**src/rtl/nor_net_evaluator.sv**
```systemverilog
// nor_net_evaluator: iterates a genome-configured NOR network one registered step per clock.
// Optional build macro NOR_NET_OSC_DETECT_EN adds early exit on period-2 oscillation.
module nor_net_evaluator #(
    parameter int NUM_GATES   = 6,
    parameter int NUM_INPUTS  = 2,
    parameter int NUM_OUTPUTS = 1,
    parameter int MAX_STEPS   = 16,
    localparam int SEL_W      = $clog2(NUM_GATES + NUM_INPUTS + 1),
    localparam int GENOME_LEN = (2 * NUM_GATES + NUM_OUTPUTS) * SEL_W,
    localparam int STEP_W     = $clog2(MAX_STEPS + 1)
) (
    input  logic                   clk,
    input  logic                   rst_n,
    input  logic                   cfg_shift,
    input  logic                   cfg_bit,
    input  logic                   clear,
    input  logic                   start,
    input  logic [NUM_INPUTS-1:0]  in,
    output logic                   busy,
    output logic                   done,
    output logic                   stable,
    output logic                   osc,
    output logic [STEP_W-1:0]      steps,
    output logic [NUM_GATES-1:0]   gates,
    output logic [NUM_OUTPUTS-1:0] out
);

    localparam int NUM_SRC = 2 ** SEL_W;

    typedef enum logic {
        S_IDLE = 1'b0,
        S_RUN  = 1'b1
    } state_t;

    state_t                  state_q, state_d;
    logic [GENOME_LEN-1:0]   genome_q, genome_d;
    logic [NUM_GATES-1:0]    w_q, w_d;
    logic [NUM_INPUTS-1:0]   in_q, in_d;
    logic [STEP_W-1:0]       steps_q, steps_d;
    logic                    stable_q, stable_d;
    logic                    osc_q, osc_d;
    logic                    done_q, done_d;

    logic [NUM_SRC-1:0]      src_vec;
    logic [NUM_GATES-1:0]    f_w;
    logic                    advance;
    logic                    clr_gates;
    logic                    osc_hit;

    // Selector space: gates, then latched inputs, then constant-0 padding.
    always_comb begin
        src_vec = '0;
        src_vec[NUM_GATES+NUM_INPUTS-1:0] = {in_q, w_q};
    end

    always_comb begin
        f_w = '0;
        for (int i = 0; i < NUM_GATES; i++) begin
            f_w[i] = ~(src_vec[genome_q[(2*i)*SEL_W +: SEL_W]] |
                       src_vec[genome_q[(2*i+1)*SEL_W +: SEL_W]]);
        end
    end

    always_comb begin
        out = '0;
        for (int j = 0; j < NUM_OUTPUTS; j++) begin
            out[j] = src_vec[genome_q[(2*NUM_GATES+j)*SEL_W +: SEL_W]];
        end
    end

`ifdef NOR_NET_OSC_DETECT_EN
    logic [NUM_GATES-1:0] w_prev_q, w_prev_d;

    // w_prev only describes this evaluation once an update has been applied.
    assign osc_hit = (steps_q != '0) && (f_w == w_prev_q);

    always_comb begin
        w_prev_d = w_prev_q;
        if (clr_gates) begin
            w_prev_d = '0;
        end else if (advance) begin
            w_prev_d = w_q;
        end
    end

    always_ff @(posedge clk or negedge rst_n) begin
        if (!rst_n) begin
            w_prev_q <= '0;
        end else begin
            w_prev_q <= w_prev_d;
        end
    end
`else
    assign osc_hit = 1'b0;
`endif

    // Handshake: start is taken only in IDLE; busy stays high from that edge until
    // the edge that raises done, and done is a single-cycle pulse with busy low.
    always_comb begin
        state_d   = state_q;
        genome_d  = genome_q;
        w_d       = w_q;
        in_d      = in_q;
        steps_d   = steps_q;
        stable_d  = stable_q;
        osc_d     = osc_q;
        done_d    = 1'b0;
        advance   = 1'b0;
        clr_gates = 1'b0;
        case (state_q)
            S_IDLE: begin
                if (cfg_shift) begin
                    genome_d = {genome_q[GENOME_LEN-2:0], cfg_bit};
                end
                if (clear) begin
                    w_d       = '0;
                    clr_gates = 1'b1;
                end else if (start) begin
                    in_d     = in;
                    steps_d  = '0;
                    stable_d = 1'b0;
                    osc_d    = 1'b0;
                    state_d  = S_RUN;
                end
            end
            S_RUN: begin
                if (f_w == w_q) begin
                    stable_d = 1'b1;
                    done_d   = 1'b1;
                    state_d  = S_IDLE;
                end else if (osc_hit) begin
                    osc_d   = 1'b1;
                    done_d  = 1'b1;
                    state_d = S_IDLE;
                end else if (steps_q == STEP_W'(MAX_STEPS)) begin
                    done_d  = 1'b1;
                    state_d = S_IDLE;
                end else begin
                    w_d     = f_w;
                    steps_d = steps_q + STEP_W'(1);
                    advance = 1'b1;
                end
            end
            default: state_d = S_IDLE;
        endcase
    end

    always_ff @(posedge clk or negedge rst_n) begin
        if (!rst_n) begin
            state_q  <= S_IDLE;
            genome_q <= '1;
            w_q      <= '0;
            in_q     <= '0;
            steps_q  <= '0;
            stable_q <= 1'b0;
            osc_q    <= 1'b0;
            done_q   <= 1'b0;
        end else begin
            state_q  <= state_d;
            genome_q <= genome_d;
            w_q      <= w_d;
            in_q     <= in_d;
            steps_q  <= steps_d;
            stable_q <= stable_d;
            osc_q    <= osc_d;
            done_q   <= done_d;
        end
    end

    assign busy   = (state_q == S_RUN);
    assign done   = done_q;
    assign stable = stable_q;
    assign osc    = osc_q;
    assign steps  = steps_q;
    assign gates  = w_q;

endmodule

```
**config.mk**
```make
export PLATFORM = ihp-sg13g2
export DESIGN_NAME = nor_net_evaluator
export DESIGN_NICKNAME = d
export VERILOG_FILES = /design/src/rtl/nor_net_evaluator.sv
export SDC_FILE = /design/constraint.sdc
export NUM_CORES = 1
export LEC_CHECK = 0
export BUFFER_PORTS_ARGS = -buffer_cell sg13g2_buf_2
export CORE_UTILIZATION = 60
export CTS_CLUSTER_DIAMETER = 100
export DETAILED_ROUTE_END_ITERATION = 12
export PLACE_DENSITY = 0.78
export SYNTH_ARGS = -nofsm -noshare
export SYNTH_HDL_FRONTEND = slang
export SYNTH_SLANG_ARGS = --single-unit
```
**constraint.sdc**
```tcl
create_clock -name clk -period 1.75 [get_ports clk]
set_input_delay 0.35 -clock clk [delete_from_list [all_inputs] [get_ports clk]]
set_output_delay 0.35 -clock clk [all_outputs]
set_load 0.005 [all_outputs]
```
==> impl_metrics.py, run 1 <==
metrics = {
    "critical_path": {
        "crit_type": "reg -> reg",
        "critPathSlowestCell": "dfrbpq_2",
        "start_kind": "register",
        "cpLargestDelayFamily": "buffers and inverters",
        "critPathArrivalTime_ns": 1.97,
        "cp-end-kind": "register",
        "path_cells": "buf_8, mux4_1, mux2_1, a22oi_1, buf_1, buf_1, buf_1, buf_1, buf_1, buf_1, buf_1, buf_1, buf_1, nand4_1, o21ai_1",
        "crit_fanout": 7,
        "cp_num_buf_inv": 10,
        "crit_top_cell": "buf_1",
        "critPathRequiredTime_ns": 1.95,
        "r2r_slack_ns": -0.02,
        "slowest_delay_ns": 0.22,
    },
    "flow_run": {
        "cap_violations": 0,
    },
    "sta": {
        "clock_skew_ns": 0.007563,
        "fin_tns_setup_ns": -0.01741,
        "setup_violations": 1,
        "rsz0062_at_grt": "true",
        "hold_violations": 0,
        "finalMaxSlewViolations": 0,
        "drv_fanout": 1,
        "max-slew-margin-rel": 0.8966,
        "layout_min_cycle_time_ns": 1.767,
        "fmax_ghz": 0.5658,
        "setup_ws_ns": -0.01741,
        "holdWs_ns": 0.1607,
        "fin_crit_sh": 1.010,
        "worst_pin_slew_ns": 0.2593,
    },
    "status": {
        "violations": "fanout limit, setup timing",
        "status": "finished with violations",
    },
    "floorplanning": {
        "rows": 27,
        "initial_core_util": 0.6242,
        "die_h_um": 140.7,
        "dieArea_um2": 19780,
        "die_w_um": 140.7,
        "top_level_ports": 24,
        "core_area_um2": 10730,
        "nWellTaps": 0,
    },
    "logic_synthesis": {
        "synth_nets": 289,
        "syn_avg_cell_area_um2": 23.83,
        "synth_area_um2": 6697,
        "synth-seq-cells": 68,
        "yosysTopAreaCellShare": 0.4975,
        "synthTopCellsByArea": "dfrbpq_1 (50%), mux2_1 (19%), mux4_1 (13%)",
        "seq_area_frac_synth": 0.4975,
        "synthCells": 281,
        "synthDistinctLibCells": 28,
        "synth_area_leader_cell": "dfrbpq_1",
        "yosys_warnings": 1,
    },
    "min_path": {
        "hp-class": "in -> reg",
    },
    "power": {
        "p_per_area_nw_per_um2": 765.8,
        "p_leak_uw": 0.2445,
        "vdd_ir_drop_max_uv": 6341,
    },
    "global_route": {
        "track_usage": 0.07856,
        "grt_pass1_vias": 2605,
        "grt_max_degree": 17,
        "grt_remaining_overflow": 0,
        "grt_pass1_wl_mm": 17.47,
        "antenna_found_initial": 0,
    },
    "detailed_routing": {
        "num_vias": 2626,
        "firstDrtPassIters": 4,
        "wl_per_cell_um": 29.52,
        "vias_per_cell": 6.768,
        "drt_iter0_markers": 217,
        "drc": 0,
        "wl_mm": 11.45,
        "ant_nets": 0,
    },
    "clock_network": {
        "cts_root_buf": "buf_4",
        "cts_hold_buf": 0,
        "clock_sinks": 68,
        "clock_path_buffers": 2,
        "cts_tree": "done",
        "cts_buffers": 17,
        "clk_latency_ns": 0.33,
        "htree_levels": 4,
        "cts.clk_slew.worst_paths_ns": 0.03,
    },
    "final_layout": {
        "postLayoutCellArea_um2": 7760,
        "drive_gt1_frac": 0.2036,
        "layout_common_cells": "mux2_1 (70), dfrbpq_1 (55), buf_1 (54)",
        "final_common_cell": "mux2_1",
        "nets": 386,
        "insertedDiodeCount": 0,
        "nFillCells": 447,
        "syn2layout_area_growth_pct": 15.88,
    },
    "place": {
        "dp_hpwl_mm": 7.864,
        "gp_congestion": 0.4528,
        "portBuffers": 22,
        "placed_area_um2": 6958,
    },
}
[synthesized netlist by cell type, drive strengths merged]
library cell,instances
a21o,4
a21oi,3
a22oi,11
and2,2
and3,1
buf,20
dfrbpq,68
inv,15
mux2,70
mux4,22
nand2,9
nand3,9
nand4,7
nor2,4
nor2b,8
nor3,4
nor4,2
o21ai,13
or4,2
tielo,1
xnor2,6
[routing by layer]
| metal | up-vias | routed length (um) | GRT usage |
|---|---|---|---|
| Metal3 | 80 | 4447 | 0.1133 |
| Metal5 | - | 0 | 0 |
| Metal1 | 1326 | - | - |
| Metal2 | 1220 | 6512 | 0.2116 |
| Metal4 | 0 | 493 | 0.001415 |
[what timing repair did]
item,CTS,global route
pin swaps,4,11
setup buffers,12,21
gates resized for setup,2,25
endpoints found under the setup margin,4,14
[flip-flops by register name, indices dropped and copies added, names as in the netlist]
signal    count
done          1
genome_q     52
in_q          2
busy          1
steps         5
gates         6
stable        1
[area by class of cell]
type	instances	area (um^2)	area share
Sequential cell	68	3355	0.4323
Timing Repair Buffer	98	880.0	0.1134
Tie cell	1	7.258	0.0009352
Clock inverter	12	65.32	0.008417
Multi-Input combinational cell	177	2979	0.3839
Inverter	15	81.65	0.01052
Clock buffer	17	391.9	0.05050
[through the flow]
step                setup slack, ns  power (uW)  instances  utilization
floorplan                    0.2503        4156        281            -
global placement            0.02179        4453        328       0.6486
detailed placement        -0.008181        4512        328       0.6486
CTS                        0.002018        5701        369       0.6996
global route               -0.09492        6235        388       0.7233
finish                     -0.01741        5943        388       0.7233
[kinds of logic after synthesis]
family | count (synthesis) | synth area share
other | 1 | 0.001084
xor gates and xnor gates | 6 | 0.01301
DFF | 68 | 0.4975
muxes | 92 | 0.3148
and+or+nand+nor | 48 | 0.06909
AOI/OAI and AO/OA | 31 | 0.04790
buffers and inverters | 35 | 0.05663
[power by group]
| part | switching (uW) | internal, uW |
|---|---|---|
| Combinational | 850 | 1130 |
| Sequential | 247 | 2570 |
| Clock | 443 | 708 |
| Total | 1540 | 4400 |
[worst paths after layout]
check                                        start                       end  cells past startpoint
min                                        cfg_bit   genome_q[0]$_DFFE_PN1P_                      2
min reg2reg                genome_q[0]$_DFFE_PN1P_   genome_q[0]$_DFFE_PN1P_                      2
min in group asynchronous                    rst_n      gates[2]$_DFFE_PN0P_                      1
max reg2reg                    in_q[1]$_DFFE_PN0P_      gates[1]$_DFFE_PN0P_                     15
max in group asynchronous                    rst_n  genome_q[14]$_DFFE_PN1P_                      3
max                            in_q[1]$_DFFE_PN0P_      gates[1]$_DFFE_PN0P_                     15
No activity file was read; power rests on OpenSTA's default activity.
==> inputs of run 2 (changes only) <==
--- a/config.mk
+++ b/config.mk
@@ -7,6 +7,7 @@
 export LEC_CHECK = 0
 export BUFFER_PORTS_ARGS = -buffer_cell sg13g2_buf_2
 export CORE_UTILIZATION = 60
+export CTS_BUF_LIST = sg13g2_buf_8
 export CTS_CLUSTER_DIAMETER = 100
 export DETAILED_ROUTE_END_ITERATION = 12
 export PLACE_DENSITY = 0.78
==> impl_metrics.py, run 2 (synthesis results as in run 1) <==
metrics = {
    "status": {
        "status": "finished with violations",
        "violations": "fanout limit, setup timing",
    },
    "critical_path": {
        "path_cells": "buf_1, mux4_1, mux2_1, a22oi_1, buf_1, buf_1, buf_1, buf_1, buf_1, buf_1, buf_1, buf_1, buf_1, nand4_1, o21ai_1",
        "r2r_cells": 15,
        "r2r-end": "gates[1]$_DFFE_PN0P_",
        "reg2reg_from": "gates[4]$_DFFE_PN0P_",
        "critPathRequiredTime_ns": 1.84,
        "cp_num_buf_inv": 10,
        "crit_fanout": 6,
        "cpLargestDelayFamily": "buffers and inverters",
        "start_kind": "register",
        "critPathSlowestCell": "dfrbpq_2",
        "crit_type": "reg -> reg",
        "r2r_slack_ns": -0.03,
        "slowest_delay_ns": 0.22,
        "critPathArrivalTime_ns": 1.87,
        "cp-end-kind": "register",
        "crit_top_cell": "buf_1",
    },
    "detailed_routing": {
        "firstDrtPassIters": 6,
        "wl_metal3_mm": 4.605,
        "drt_iter0_markers": 211,
        "drc": 0,
        "wl_per_cell_um": 30.26,
        "wl_mm": 11.83,
        "wl_metal4_um": 552,
        "vias_per_cell": 6.864,
        "num_vias": 2684,
        "ant_nets": 0,
        "wl_metal2_mm": 6.668,
    },
    "final_layout": {
        "nets": 389,
        "top_register": "genome_q",
        "insertedDiodeCount": 0,
        "final_common_cell": "mux2_1",
        "layout_common_cells": "mux2_1 (70), buf_1 (59), dfrbpq_1 (53)",
        "drive_gt1_frac": 0.2020,
        "final_core_util": 0.7328,
        "syn2layout_area_growth_pct": 17.39,
        "largest_reg_flops": 52,
        "stdcell_count": 391,
    },
    "sta": {
        "hold_violations": 0,
        "max-slew-margin-rel": 0.8968,
        "rsz0062_at_grt": "true",
        "fmax_ghz": 0.5627,
        "drv_fanout": 1,
        "setup_ws_ns": -0.02722,
        "layout_min_cycle_time_ns": 1.777,
        "fin_crit_sh": 1.016,
        "setup_violations": 3,
        "worst_pin_slew_ns": 0.2589,
        "holdWs_ns": 0.2680,
        "clock_skew_ns": 0.004551,
        "finalMaxSlewViolations": 0,
    },
    "floorplanning": {
        "initial_core_util": 0.6242,
        "die_h_um": 140.7,
        "rows": 27,
        "die_w_um": 140.7,
        "dieArea_um2": 19780,
        "nWellTaps": 0,
        "core_area_um2": 10730,
        "top_level_ports": 24,
    },
    "power": {
        "p_int_uw": 4495,
        "p_per_area_nw_per_um2": 773.4,
        "pwr-share-clk": 0.192,
        "p_switching_uw": 1585,
        "p_leak_uw": 0.2422,
        "vdd_ir_drop_max_uv": 6037,
        "switching_share": 0.2607,
        "comb_power_share": 0.343,
        "power.total_uw": 6080,
        "seq_power_share": 0.465,
    },
    "clock_network": {
        "cts_tree": "done",
        "clock_sinks": 68,
        "htree_levels": 4,
        "cts_root_buf": "buf_8",
        "cts_hold_buf": 0,
        "cts.clk_slew.worst_paths_ns": 0.03,
        "clock_path_buffers": 2,
        "cts_buffers": 17,
        "clk_latency_ns": 0.22,
    },
    "global_route": {
        "antenna_found_initial": 0,
        "grt_remaining_overflow": 0,
        "grt_pass1_vias": 2607,
        "grt_max_degree": 17,
        "grt_pass1_wl_mm": 17.47,
        "track_usage": 0.07892,
    },
    "min_path": {
        "holdPathEnd": "genome_q[0]$_DFFE_PN1P_",
        "whs_path_depth": 2,
        "min-delay-start": "cfg_bit",
        "hp-class": "in -> reg",
    },
    "place": {
        "portBuffers": 22,
        "dp_hpwl_mm": 7.864,
        "dp_cells": 328,
        "gp_congestion": 0.4528,
    },
    "flow_run": {
        "cap_violations": 0,
    },
}
## run 2: cell count changes in the layout (fill, tap and decap cells not counted), sizes merged
| cell | previous run | this run |
|---|---|---|
| buf | 115 | 118 |
## run 2: worst max-delay path by stage
stage	from	endpoint	slack, ns	cells after the start
floorplan	gates[0]$_DFFE_PN0P_	steps[4]$_DFFE_PN0P_	0.25	11
global placement	gates[2]$_DFFE_PN0P_	gates[0]$_DFFE_PN0P_	0.02	9
detailed placement	in_q[1]$_DFFE_PN0P_	gates[0]$_DFFE_PN0P_	-0.008	9
CTS	gates[5]$_DFFE_PN0P_	busy$_DFF_PN0_	0.002	10
global route	gates[4]$_DFFE_PN0P_	busy$_DFF_PN0_	-0.08	11
finish	gates[4]$_DFFE_PN0P_	gates[1]$_DFFE_PN0P_	-0.03	15
## run 2: layout make-up
| cell class | instances | area (um^2) |
|---|---|---|
| multi-input cells | 177 | 2979 |
| flip-flops and latches | 68 | 3358 |
| repair buffers | 101 | 968.9 |
| clock inverters | 12 | 65.32 |
| tie cells | 1 | 7.258 |
| clock buffers | 17 | 401.0 |
| fillers | 433 | 2867 |
| inverters | 15 | 81.65 |
## run 2: power by group through the flow
stage | Combinational [uW] | Clock [uW] | Sequential (uW)
after global placement | 1630 | 0 | 2820
after detailed placement | 1680 | 0 | 2830
after floorplan | 1410 | 0 | 2740
final | 2080 | 1170 | 2830
after CTS | 1720 | 1180 | 2810
after global routing | 2240 | 1260 | 2850
## run 2: timing repair
action	CTS	global route
setup buffers	12	23
endpoints found under the setup margin	4	14
pin swaps	4	10
gates resized for setup	2	29
## run 2: routing by layer
| layer | vias to the layer above | track usage | share of wire |
|---|---|---|---|
| Metal1 | 1329 | - | - |
| Metal2 | 1254 | 0.2133 | 0.56 |
| Metal3 | 99 | 0.1126 | 0.39 |
| Metal4 | 2 | 0.002359 | 0.047 |
| Metal5 | - | 0 | 0.00051 |
## run 2: stage by stage
step	cell area [um^2]	TNS [ns]	worst slack [ns]
6_report	7862	-0.06005	-0.02722
5_1_grt	7862	-0.4812	-0.07844
4_1_cts	7515	0	0.002269
3_5_place_dp	6958	-0.01022	-0.008181
3_3_place_gp	6958	0	0.02179
2_1_floorplan	6697	0	0.2503
